### config.mk
export PLATFORM = asap7
export DESIGN_NAME = pipe_stage_skid
export DESIGN_NICKNAME = d
export VERILOG_FILES = /design/src/rtl/pipe_pkg.sv /design/src/rtl/pipe_slot.sv /design/src/rtl/pipe_stage_skid.sv
export SDC_FILE = /design/constraint.sdc
export NUM_CORES = 1
export LEC_CHECK = 0
export BUFFER_PORTS_ARGS = -buffer_cell BUFx2_ASAP7_75t_R
export CORE_ASPECT_RATIO = 0.7
export CORE_MARGIN = 1.2
export CORE_UTILIZATION = 45
export CORNER = WC
export CTS_BUF_LIST = BUFx8_ASAP7_75t_R
export DETAILED_ROUTE_END_ITERATION = 16
export GPL_TIMING_DRIVEN = 0
export HOLD_SLACK_MARGIN = 10.0
export PLACE_DENSITY = 0.68
export SLEW_MARGIN = 10
export SYNTH_ARGS = -nofsm -noshare
export SYNTH_HDL_FRONTEND = slang
export SYNTH_SLANG_ARGS = --single-unit
### constraint.sdc
# times in ps, capacitances in fF
create_clock -name CLK -period 660 [get_ports CLK]
set_input_delay 33 -clock CLK [delete_from_list [all_inputs] [get_ports CLK]]
set_output_delay 33 -clock CLK [all_outputs]
set_load 1 [all_outputs]
### src/rtl/pipe_pkg.sv
// Shared pipeline-stage definitions: stage states, codebase widths and the
// per-boundary payload widths used when instantiating pipe_stage_skid.
package pipe_pkg;

    localparam int XLEN       = 32;
    localparam int REG_ADDR_W = 5;
    localparam int MEM_CTRL_W = 4;

    // ALUResult + WriteData + PCPlus4
    localparam int EXMEM_DATA_W = 3 * XLEN;
    // ReadData + ALUResult + PCPlus4
    localparam int MEMWB_DATA_W = 3 * XLEN;
    // Instr + PC
    localparam int FETCH_DATA_W = 2 * XLEN;

    typedef enum logic [1:0] {
        EMPTY = 2'd0,
        ONE   = 2'd1,
        FULL  = 2'd2
    } pipe_state_e;

    function automatic logic state_accepts(input pipe_state_e s);
        return (s != FULL);
    endfunction

endpackage

### src/rtl/pipe_slot.sv
// One payload register (ctrl/rd/data) with load enable and async active-low
// reset to zero; used as both the main and the skid slot of a stage.
module pipe_slot
    import pipe_pkg::*;
#(
    parameter int CTRL_W = MEM_CTRL_W,
    parameter int RD_W   = REG_ADDR_W,
    parameter int DATA_W = EXMEM_DATA_W
) (
    input  logic              CLK,
    input  logic              RST_N,
    input  logic              load_i,
    input  logic [CTRL_W-1:0] ctrl_i,
    input  logic [RD_W-1:0]   rd_i,
    input  logic [DATA_W-1:0] data_i,
    output logic [CTRL_W-1:0] ctrl_o,
    output logic [RD_W-1:0]   rd_o,
    output logic [DATA_W-1:0] data_o
);

    logic [CTRL_W-1:0] ctrl_d, ctrl_q;
    logic [RD_W-1:0]   rd_d,   rd_q;
    logic [DATA_W-1:0] data_d, data_q;

    // Select new payload on load, otherwise hold.
    always_comb begin
        if (load_i) begin
            ctrl_d = ctrl_i;
            rd_d   = rd_i;
            data_d = data_i;
        end else begin
            ctrl_d = ctrl_q;
            rd_d   = rd_q;
            data_d = data_q;
        end
    end

    // Payload storage.
    always_ff @(posedge CLK or negedge RST_N) begin
        if (!RST_N) begin
            ctrl_q <= '0;
            rd_q   <= '0;
            data_q <= '0;
        end else begin
            ctrl_q <= ctrl_d;
            rd_q   <= rd_d;
            data_q <= data_d;
        end
    end

    assign ctrl_o = ctrl_q;
    assign rd_o   = rd_q;
    assign data_o = data_q;

endmodule

### src/rtl/pipe_stage_skid.sv
// Generic valid/ready pipeline stage with a 2-entry skid buffer and flush.
// Optional PIPE_STAGE_PERF_EN adds a saturating stall_cnt output.
module pipe_stage_skid
    import pipe_pkg::*;
#(
    parameter int DATA_W = EXMEM_DATA_W,
    parameter int CTRL_W = MEM_CTRL_W,
    parameter int RD_W   = REG_ADDR_W
) (
    input  logic              CLK,
    input  logic              RST_N,
    input  logic              flush_i,
    input  logic              in_valid,
    output logic              in_ready,
    input  logic [CTRL_W-1:0] in_ctrl,
    input  logic [RD_W-1:0]   in_rd,
    input  logic [DATA_W-1:0] in_data,
    output logic              out_valid,
    input  logic              out_ready,
    output logic [CTRL_W-1:0] out_ctrl,
    output logic [RD_W-1:0]   out_rd,
    output logic [DATA_W-1:0] out_data
`ifdef PIPE_STAGE_PERF_EN
    ,
    output logic [31:0]       stall_cnt
`endif
);

    pipe_state_e state_d, state_q;
    logic        in_ready_d, in_ready_q;
    logic        in_fire_s, out_fire_s;
    logic        main_load_s, main_from_skid_s, skid_load_s;

    logic [CTRL_W-1:0] main_ctrl_s, skid_ctrl_s, main_ctrl_in_s;
    logic [RD_W-1:0]   main_rd_s,   skid_rd_s,   main_rd_in_s;
    logic [DATA_W-1:0] main_data_s, skid_data_s, main_data_in_s;

    assign in_ready   = in_ready_q;
    assign out_valid  = (state_q != EMPTY);
    assign in_fire_s  = in_valid & in_ready_q;
    assign out_fire_s = out_valid & out_ready;

    // Next-state and slot-load decode; flush overrides every handshake.
    always_comb begin
        state_d          = state_q;
        main_load_s      = 1'b0;
        main_from_skid_s = 1'b0;
        skid_load_s      = 1'b0;
        if (flush_i) begin
            state_d = EMPTY;
        end else begin
            case (state_q)
                EMPTY: begin
                    if (in_fire_s) begin
                        state_d     = ONE;
                        main_load_s = 1'b1;
                    end else begin
                        state_d = EMPTY;
                    end
                end
                ONE: begin
                    if (in_fire_s && out_fire_s) begin
                        main_load_s = 1'b1;
                    end else if (in_fire_s) begin
                        state_d     = FULL;
                        skid_load_s = 1'b1;
                    end else if (out_fire_s) begin
                        state_d = EMPTY;
                    end else begin
                        state_d = ONE;
                    end
                end
                FULL: begin
                    if (out_fire_s) begin
                        state_d          = ONE;
                        main_load_s      = 1'b1;
                        main_from_skid_s = 1'b1;
                    end else begin
                        state_d = FULL;
                    end
                end
                default: state_d = EMPTY;
            endcase
        end
        in_ready_d = state_accepts(state_d);
    end

    // Main slot refills from the skid when draining FULL, else from upstream.
    always_comb begin
        if (main_from_skid_s) begin
            main_ctrl_in_s = skid_ctrl_s;
            main_rd_in_s   = skid_rd_s;
            main_data_in_s = skid_data_s;
        end else begin
            main_ctrl_in_s = in_ctrl;
            main_rd_in_s   = in_rd;
            main_data_in_s = in_data;
        end
    end

    // State and ready registers; ready has no combinational path from out_ready.
    always_ff @(posedge CLK or negedge RST_N) begin
        if (!RST_N) begin
            state_q    <= EMPTY;
            in_ready_q <= 1'b1;
        end else begin
            state_q    <= state_d;
            in_ready_q <= in_ready_d;
        end
    end

    pipe_slot #(.CTRL_W(CTRL_W), .RD_W(RD_W), .DATA_W(DATA_W)) u_main (
        .CLK    (CLK),
        .RST_N  (RST_N),
        .load_i (main_load_s),
        .ctrl_i (main_ctrl_in_s),
        .rd_i   (main_rd_in_s),
        .data_i (main_data_in_s),
        .ctrl_o (main_ctrl_s),
        .rd_o   (main_rd_s),
        .data_o (main_data_s)
    );

    pipe_slot #(.CTRL_W(CTRL_W), .RD_W(RD_W), .DATA_W(DATA_W)) u_skid (
        .CLK    (CLK),
        .RST_N  (RST_N),
        .load_i (skid_load_s),
        .ctrl_i (in_ctrl),
        .rd_i   (in_rd),
        .data_i (in_data),
        .ctrl_o (skid_ctrl_s),
        .rd_o   (skid_rd_s),
        .data_o (skid_data_s)
    );

    // Bubbles and flushed slots must never present live control bits.
    assign out_ctrl = out_valid ? main_ctrl_s : {CTRL_W{1'b0}};
    assign out_rd   = main_rd_s;
    assign out_data = main_data_s;

`ifdef PIPE_STAGE_PERF_EN
    logic [31:0] stall_cnt_d, stall_cnt_q;

    // Saturating stall counter; deliberately unaffected by flush.
    always_comb begin
        if (out_valid && !out_ready && (stall_cnt_q != 32'hFFFF_FFFF)) begin
            stall_cnt_d = stall_cnt_q + 32'd1;
        end else begin
            stall_cnt_d = stall_cnt_q;
        end
    end

    // Stall counter register.
    always_ff @(posedge CLK or negedge RST_N) begin
        if (!RST_N) begin
            stall_cnt_q <= 32'd0;
        end else begin
            stall_cnt_q <= stall_cnt_d;
        end
    end

    assign stall_cnt = stall_cnt_q;
`endif

endmodule

==> results of run 1 <==
-- flip-flops by register name, indices dropped and copies added (netlist names) --
name,count
state_q,2
u_main.rd_o,5
u_main.data_o,96
in_ready,1
u_skid.rd_o,5
u_main.ctrl_o,4
u_skid.data_o,96
u_skid.ctrl_o,4
-- cell usage in the layout (no fill, tap or decap), drive strengths merged --
cell	count
AO21	210
AND4	1
AND3	2
BUF	583
OR3	106
OAI21	1
DFFASRHQN	213
OA21	108
AND5	107
NOR2	6
OR4	1
AND2	106
TIEHI	213
OR2	1
OR5	1
INV	231
-- per-layer routing --
metal / global-route usage / vias to the layer above
M1: - / 5165
M2: 0.2734 / 7626
M3: 0.2007 / 1044
M4: 0.02732 / 199
M5: 0.02989 / 0
M6: 0 / 0
M7: 0 / -
-- what timing repair did --
item	CTS	global route
resized for setup	0	0
endpoints found under the hold margin	363	2
setup buffers	0	0
hold buffers	215	2
-- critical path: cells and delay by family (launching register included) --
family	cells	cell delay [ps]
AND/OR/NAND/NOR	2	86
buffers and inverters	4	202
flip-flops	1	101
-- worst max path at each step --
stage                                         end                  from
finish                                out_ctrl[1]  state_q[0]$_DFF_PN0_
CTS                                   out_ctrl[1]  state_q[0]$_DFF_PN0_
global route                          out_ctrl[1]  state_q[0]$_DFF_PN0_
global placement               in_ready$_DFF_PN1_                 RST_N
floorplan           u_main.data_o[28]$_DFFE_PN0P_  state_q[1]$_DFF_PN0_
detailed placement  u_main.data_o[73]$_DFFE_PN0P_  state_q[1]$_DFF_PN0_
-- cell type report --
type | count | area (sq um) | area share
clock buffers | 34 | 5.949 | 0.02771
tie cells | 213 | 9.317 | 0.04340
clock inverters | 13 | 0.5686 | 0.002649
plain buffers | 113 | 10.06 | 0.04686
well taps | 116 | 3.383 | 0.01576
flip-flops and latches | 213 | 80.74 | 0.3761
multi-input cells | 650 | 62.08 | 0.2892
inverters | 218 | 9.608 | 0.04475
repair buffers | 436 | 32.98 | 0.1536
-- kinds of logic after synthesis --
group / synth area share
AO/OA/AOI/OAI: 0.1816
other: 0.0002691
AND/OR/NAND/NOR: 0.2004
flip-flops: 0.4968
buffers and inverters: 0.1210
-- through the flow --
stage / util / std cells / instance area, sq um
floorplan: - / 1407 / 171.8
global placement: 0.5389 / 1739 / 190.9
detailed placement: 0.5429 / 1742 / 192.4
CTS: 0.6055 / 2004 / 214.5
global route: 0.6059 / 2006 / 214.7
finish: 0.6059 / 2006 / 214.7
-- report_power, final --
| part | internal (mW) | total, mW | leakage, nW | switching (mW) |
|---|---|---|---|---|
| combinational | 0.137 | 0.262 | 1610 | 0.124 |
| sequential | 0.355 | 0.375 | 517 | 0.0191 |
| clock | 0.138 | 0.244 | 117 | 0.106 |
| total | 0.630 | 0.881 | 2250 | 0.248 |
==> impl_metrics.ini, run 1 <==
[yosys]
synth_area_leaders = DFFASRHQNx1 50%, AO21x1 11%, AND5x1 7.5%, OA21x2 6.8%, INVx1 5.7%
yosysSeqAreaShare = 0.4968
ys_ff_latch = 213
synth_top_area_share = 0.4968
ys.flop_type = DFFASRHQNx1
syn_inst = 1195
synth_warnings = 1
syn_avg_cell_area_sq_um = 0.1360
synth.distinct_cells = 23
synth_common_cells = 213 x DFFASRHQNx1, 213 x INVx1, 210 x AO21x1
netlist_area_sq_um = 162.5
synth_top_area_cell = DFFASRHQNx1
async_flop_share = 1.000

[sta]
rsz0062_at_grt = false
hold_slack_ps = 13.16
finClkSkew_ps = 8.239
tightest_slew_ps = 250.3
finalCritPeriodShare = 0.8264
setup_slack_ps = 114.6
slew_viol_final = 0
setup_viol = 0
slew_headroom = 0.2178
tns_ps = 0
hold_viol_final = 0
max_freq_mhz = 1833
final_period_minus_worst_setup_slack_ps = 545.4

[final_layout]
synthToLayoutAreaGrowth_pct = 32.09
drive_gt1_frac = 0.4275
diodes = 0
nFillCells = 1934
nets = 1982

[route]
ant_nets = 0
drtIter0Drc = 203
wl_per_cell_um = 2.116
top_layer_used = M5
drc_errors = 0
wl_um = 4245
vias = 14030
route.m3.wl_um = 1900
routedLengthm2_um = 1674
firstDrtPassIters = 4
m4WireLength_um = 473
via_per_inst = 6.996

[placed_design]
numPortBuffers = 216
pre_cts_ws_ps = 159.4
hpwlAfterDp_um = 2963
place_congestion = 0.5667

[floorplan]
core_sq_um = 354.3
fp-row-count = 58
die-area_sq_um = 459.6
fp.dieH_um = 18.30
fp.dieW_um = 25.12
ioPinCount = 217
start_util = 0.4587

[clock_tree]
clk_path_buf_depth = 3
clock-sinks = 213
cts_tree = built
clock_latency_ps = 117
cts_max_level = 1
path_clk_slew_ps = 22
root_buffer = BUFx8
tritoncts.num_buffers = 27

[power]
totalPowerFinal_mw = 0.8807
ir_worst_vdd_mv = 1.491
power.leakage_nw = 2246
p_per_area_mw_per_mm2 = 4102

[critical_path]
worstPathArrival_ps = 512
critical_path.max_stage_delay_ps = 101
start_kind = register
reg2reg_from = state_q[1]$_DFF_PN0_
criticalPathCategory = register to output port
r2r-end = u_main.data_o[75]$_DFFE_PN0P_
worstPathRequired_ps = 627
cpMaxStageDelayCell = DFFASRHQNx1
crit_chain = BUFx6f, BUFx2, BUFx2, AND2x2, NOR2x1, BUFx2
path_common_cell = BUFx2
rrSetupSlack_ps = 154
critical_path.endpoint_type = output port
cp_max_fo = 10
r2r_cells = 6

[global_route]
grt_start_max_net_pins = 65
globalRoute.totalOverflow = 0
grt.total_usage = 0.1077
grt_pass1_wl_um = 6570
grt_pass1_vias = 12680

[job]
cap_violations = 0

[min_path]
hp-class = input pin to asynchronous set/reset pin

[outcome]
outcome = finished clean
Note: power is estimated with default switching activity, not from simulation.
==> run 2, diff against run 1 <==
Clock period 660 ps to 541 ps, I/O delays scaled along.
==> impl_metrics.ini, run 2 (synthesized netlist as in run 1, its figures left out) <==
[sta]
tightest_slew_ps = 248.0
setup_viol = 0
finClkSkew_ps = 7.741
final_period_minus_worst_setup_slack_ps = 506.8
slew_viol_final = 0
setup_slack_ps = 34.19
hold_viol_final = 0
max_freq_mhz = 1973
tns_ps = 0
slew_headroom = 0.2249
hold_slack_ps = 18.12
finalCritPeriodShare = 0.9368
rsz0062_at_grt = false

[critical_path]
critical_path.endpoint_type = register
cp_max_fo = 10
criticalPathCategory = register to register
worstPathRequired_ps = 628
start_kind = register
worstPathArrival_ps = 594

[clock_tree]
postCtsResizedCells = 0
path_clk_slew_ps = 22
clock-sinks = 213
tritoncts.num_buffers = 27
root_buffer = BUFx8
cts_max_level = 1
clk_path_buf_depth = 3
cts_setup_buffers = 0
clock_latency_ps = 117
cts_tree = built

[final_layout]
layout_common_cells = 511 x BUFx2, 226 x INVx1, 213 x DFFASRHQNx1, 213 x TIEHIx1, 210 x AO21x1
nets = 1981
finalCoreUtilization = 0.6057
synthToLayoutAreaGrowth_pct = 32.04
final_cell_area_sq_um = 214.6
layout_commonest_cell = BUFx2
drive_gt1_frac = 0.4272
fin_cells = 2005
nFillCells = 1941
diodes = 0

[placed_design]
numPortBuffers = 216
pre_cts_ws_ps = 40.40
placed_cells = 1742
post_dp_cell_area_sq_um = 192.4
hpwlAfterDp_um = 2963
place_congestion = 0.5667

[route]
via_per_inst = 6.966
drtIter0Drc = 206
drc_errors = 0
wl_um = 4233
wl_per_cell_um = 2.111
ant_nets = 0
vias = 13970
firstDrtPassIters = 4

[global_route]
grt_pass1_wl_um = 6565
use_m4 = 0.02732
globalRoute.totalOverflow = 0
grt.m3_usage = 0.2011
grt.total_usage = 0.1076
grt_pass1_vias = 12690
grtUsagem2 = 0.2730
grt.busiest_layer = M2
grt_start_max_net_pins = 65

[floorplan]
fp-row-count = 58
core_sq_um = 354.3
die-area_sq_um = 459.6
fp.dieW_um = 25.12
ioPinCount = 217
fp.dieH_um = 18.30
start_util = 0.4587

[power]
p_per_area_mw_per_mm2 = 5004
power.leakage_nw = 2245
ir_worst_vdd_mv = 1.824
totalPowerFinal_mw = 1.074

[outcome]
outcome = finished clean

[min_path]
hp-class = input pin to register

[job]
cap_violations = 0
[run 2: worst max-delay path, stage by stage, from the launching register on]
cell and delay (ps):
DFFASRHQNx1 129, INVx2 56, AND4x2 96, BUFx3 60
BUFx2 61, OR3x1 36, OA21x2 32
[run 2: where the power goes]
part           switching [mW]  internal [mW]
clock                   0.129          0.169
combinational           0.151          0.167
sequential             0.0233          0.433
total                   0.303          0.769
[run 2: cell type report]
| cell class | instances | area (sq um) | share of cell area |
|---|---|---|---|
| Tie cell | 213 | 9.317 | 0.04341 |
| Sequential cell | 213 | 80.74 | 0.3762 |
| Tap cell | 116 | 3.383 | 0.01576 |
| Inverter | 218 | 9.608 | 0.04477 |
| Multi-Input combinational cell | 650 | 62.08 | 0.2893 |
| Clock buffer | 34 | 5.949 | 0.02772 |
| Clock inverter | 13 | 0.5686 | 0.002649 |
| Timing Repair Buffer | 436 | 32.98 | 0.1537 |
| Buffer | 112 | 9.987 | 0.04654 |
[run 2: final timing paths]
path / startpoint / end / slack, ps / cells after the start
max: state_q[1]$_DFF_PN0_ / u_main.data_o[75]$_DFFE_PN0P_ / 34 / 6
min: in_data[14] / u_skid.data_o[14]$_DFFE_PN0P_ / 18 / 5
max reg2reg: state_q[1]$_DFF_PN0_ / u_main.data_o[75]$_DFFE_PN0P_ / 34 / 6
min reg2reg: u_skid.data_o[20]$_DFFE_PN0P_ / u_skid.data_o[20]$_DFFE_PN0P_ / 102 / 2
max in group asynchronous: RST_N / u_skid.data_o[72]$_DFFE_PN0P_ / 255 / 6
min in group asynchronous: RST_N / u_main.data_o[26]$_DFFE_PN0P_ / 29 / 4
[run 2: repair_timing]
item / CTS / global route
hold endpoints to repair: 364 / 0
hold buffers: 217 / 0
endpoints found under the setup margin: 1 / 0
[run 2: per-layer routing]
layer / routed length [um] / up-vias / part of all wire
M1: - / 5163 / -
M2: 1683 / 7618 / 0.40
M3: 1898 / 994 / 0.45
M4: 460 / 192 / 0.11
M5: 190 / 0 / 0.045
M6: 0 / 0 / 0
M7: 0 / - / 0
==> run 3, diff against run 2 <==
Settings changed: HOLD_SLACK_MARGIN 10.0 to not set, RECOVER_POWER set to 25.
==> impl_metrics.ini, run 3 (synthesized netlist as in run 1, its figures left out) <==
[clock_tree]
cts_tree = built
cts_setup_buffers = 0
root_buffer = BUFx8
tritoncts.num_buffers = 27
path_clk_slew_ps = 22
clock_latency_ps = 117
clock-sinks = 213
postCtsResizedCells = 0
clk_path_buf_depth = 3
cts_max_level = 1

[outcome]
outcome = finished with violations
violations = slew limit

[sta]
slew_viol_final = 60
hold_viol_final = 0
slew_headroom = -0.3555
setup_viol = 0
finalCritPeriodShare = 0.9341
finClkSkew_ps = 7.585
rsz0062_at_grt = false
setup_slack_ps = 35.67
tightest_slew_ps = 433.8
max_freq_mhz = 1979
final_period_minus_worst_setup_slack_ps = 505.3

[min_path]
hold_start = in_data[77]
hold_depth = 4
whs_endpoint = u_main.data_o[77]$_DFFE_PN0P_
hp-class = input pin to register

[global_route]
globalRoute.totalOverflow = 0
grt_pass1_vias = 12760
grt_start_max_net_pins = 65
grt.total_usage = 0.1092
grt_pass1_wl_um = 6642

[route]
top_layer_used = M5
routedLengthm2_um = 1697
vias = 14210
m4WireLength_um = 494
route.m3.wl_um = 1934
wl_per_cell_um = 2.137
via_per_inst = 7.030
drc_errors = 0
wl_um = 4319
drtIter0Drc = 232
ant_nets = 0
firstDrtPassIters = 4

[critical_path]
r2r-end = u_main.data_o[75]$_DFFE_PN0P_
cp_max_fo = 10
crit_chain = INVx2, AND4x2, BUFx3, BUFx2, OR3x1, OA21x2
worstPathArrival_ps = 592
cpMaxStageDelayCell = DFFASRHQNx1
criticalPathCategory = register to register
start_kind = register
reg2reg_from = state_q[1]$_DFF_PN0_
critPathBufInv = 3
rrSetupSlack_ps = 36
critical_path.endpoint_type = register
worstPathRequired_ps = 628
critical-path-top-delay-family = buffers and inverters
r2r_cells = 6
critical_path.max_stage_delay_ps = 129
cp.depth = 6

[power]
ir_worst_vdd_mv = 1.817
p_per_area_mw_per_mm2 = 4993
power.leakage_nw = 2249

[floorplan]
die-area_sq_um = 459.6
fp.dieW_um = 25.12
core_sq_um = 354.3
start_util = 0.4587
fp-row-count = 58
fp.dieH_um = 18.30
ioPinCount = 217

[placed_design]
placed_cells = 1742
hpwlAfterDp_um = 2963
place_congestion = 0.5667
pre_cts_ws_ps = 40.40
numPortBuffers = 216

[final_layout]
layout_commonest_cell = BUFx2
drive_gt1_frac = 0.4320
nFillCells = 1933
synthToLayoutAreaGrowth_pct = 32.49
fin_cells = 2021
diodes = 0
nets = 1997
layout_common_cells = 528 x BUFx2, 226 x INVx1, 213 x DFFASRHQNx1, 213 x TIEHIx1, 210 x AO21x1

[job]
cap_violations = 0
-- run 3: how the worst max path moves through the flow --
stage / startpoint / to / slack (ps)
after floorplan: state_q[1]$_DFF_PN0_ / u_main.data_o[28]$_DFFE_PN0P_ / 120
after global placement: RST_N / in_ready$_DFF_PN1_ / -344
after detailed placement: state_q[1]$_DFF_PN0_ / u_main.data_o[73]$_DFFE_PN0P_ / 40
after CTS: state_q[0]$_DFF_PN0_ / out_ctrl[1] / 32
after global routing: state_q[0]$_DFF_PN0_ / out_ctrl[1] / 17
final: state_q[1]$_DFF_PN0_ / u_main.data_o[75]$_DFFE_PN0P_ / 36
-- run 3: tightest hold or removal path: stages --
cell and delay [ps]:
BUFx2 25, BUFx2 29, AO21x1 30, OA21x2 34
-- run 3: metal layers --
layer / up-vias / GRT usage
M3: 1068 / 0.2028
M5: 0 / 0.02971
M1: 5195 / -
M6: 0 / 0
M7: - / 0
M2: 7746 / 0.2774
M4: 198 / 0.02865
-- run 3: cell type report --
cell class	instances	area [sq um]	area share
repair buffers	452	33.71	0.1565
clock inverters	13	0.5686	0.002640
plain buffers	112	9.987	0.04638
well taps	116	3.383	0.01571
tie cells	213	9.317	0.04326
multi-input cells	650	62.08	0.2883
flip-flops and latches	213	80.74	0.3749
clock buffers	34	5.949	0.02762
inverters	218	9.608	0.04462
-- run 3: what timing repair did --
action	4_1_cts	5_1_grt
hold endpoints to repair	363	11
endpoints found under the setup margin	1	0
hold buffers	222	11
-- run 3: power by group --
part	internal, mW	switching (mW)	leakage [nW]	total, mW
Sequential	0.433	0.0233	517	0.457
Clock	0.169	0.129	117	0.298
Combinational	0.167	0.152	1610	0.320
Total	0.769	0.304	2250	1.08
-- run 3: stage by stage --
stage	power, mW	util	setup TNS, ps	instance area (sq um)	hold slack (ps)
global placement	0.7567	0.5389	-35819	190.9	82.63
finish	1.075	0.6078	0	215.3	3.791
CTS	1.077	0.6067	0	215.0	0.1070
detailed placement	0.7594	0.5429	0	192.4	38.86
global route	1.115	0.6078	0	215.3	0.1882
floorplan	0.6701	-	0	171.8	-15.79
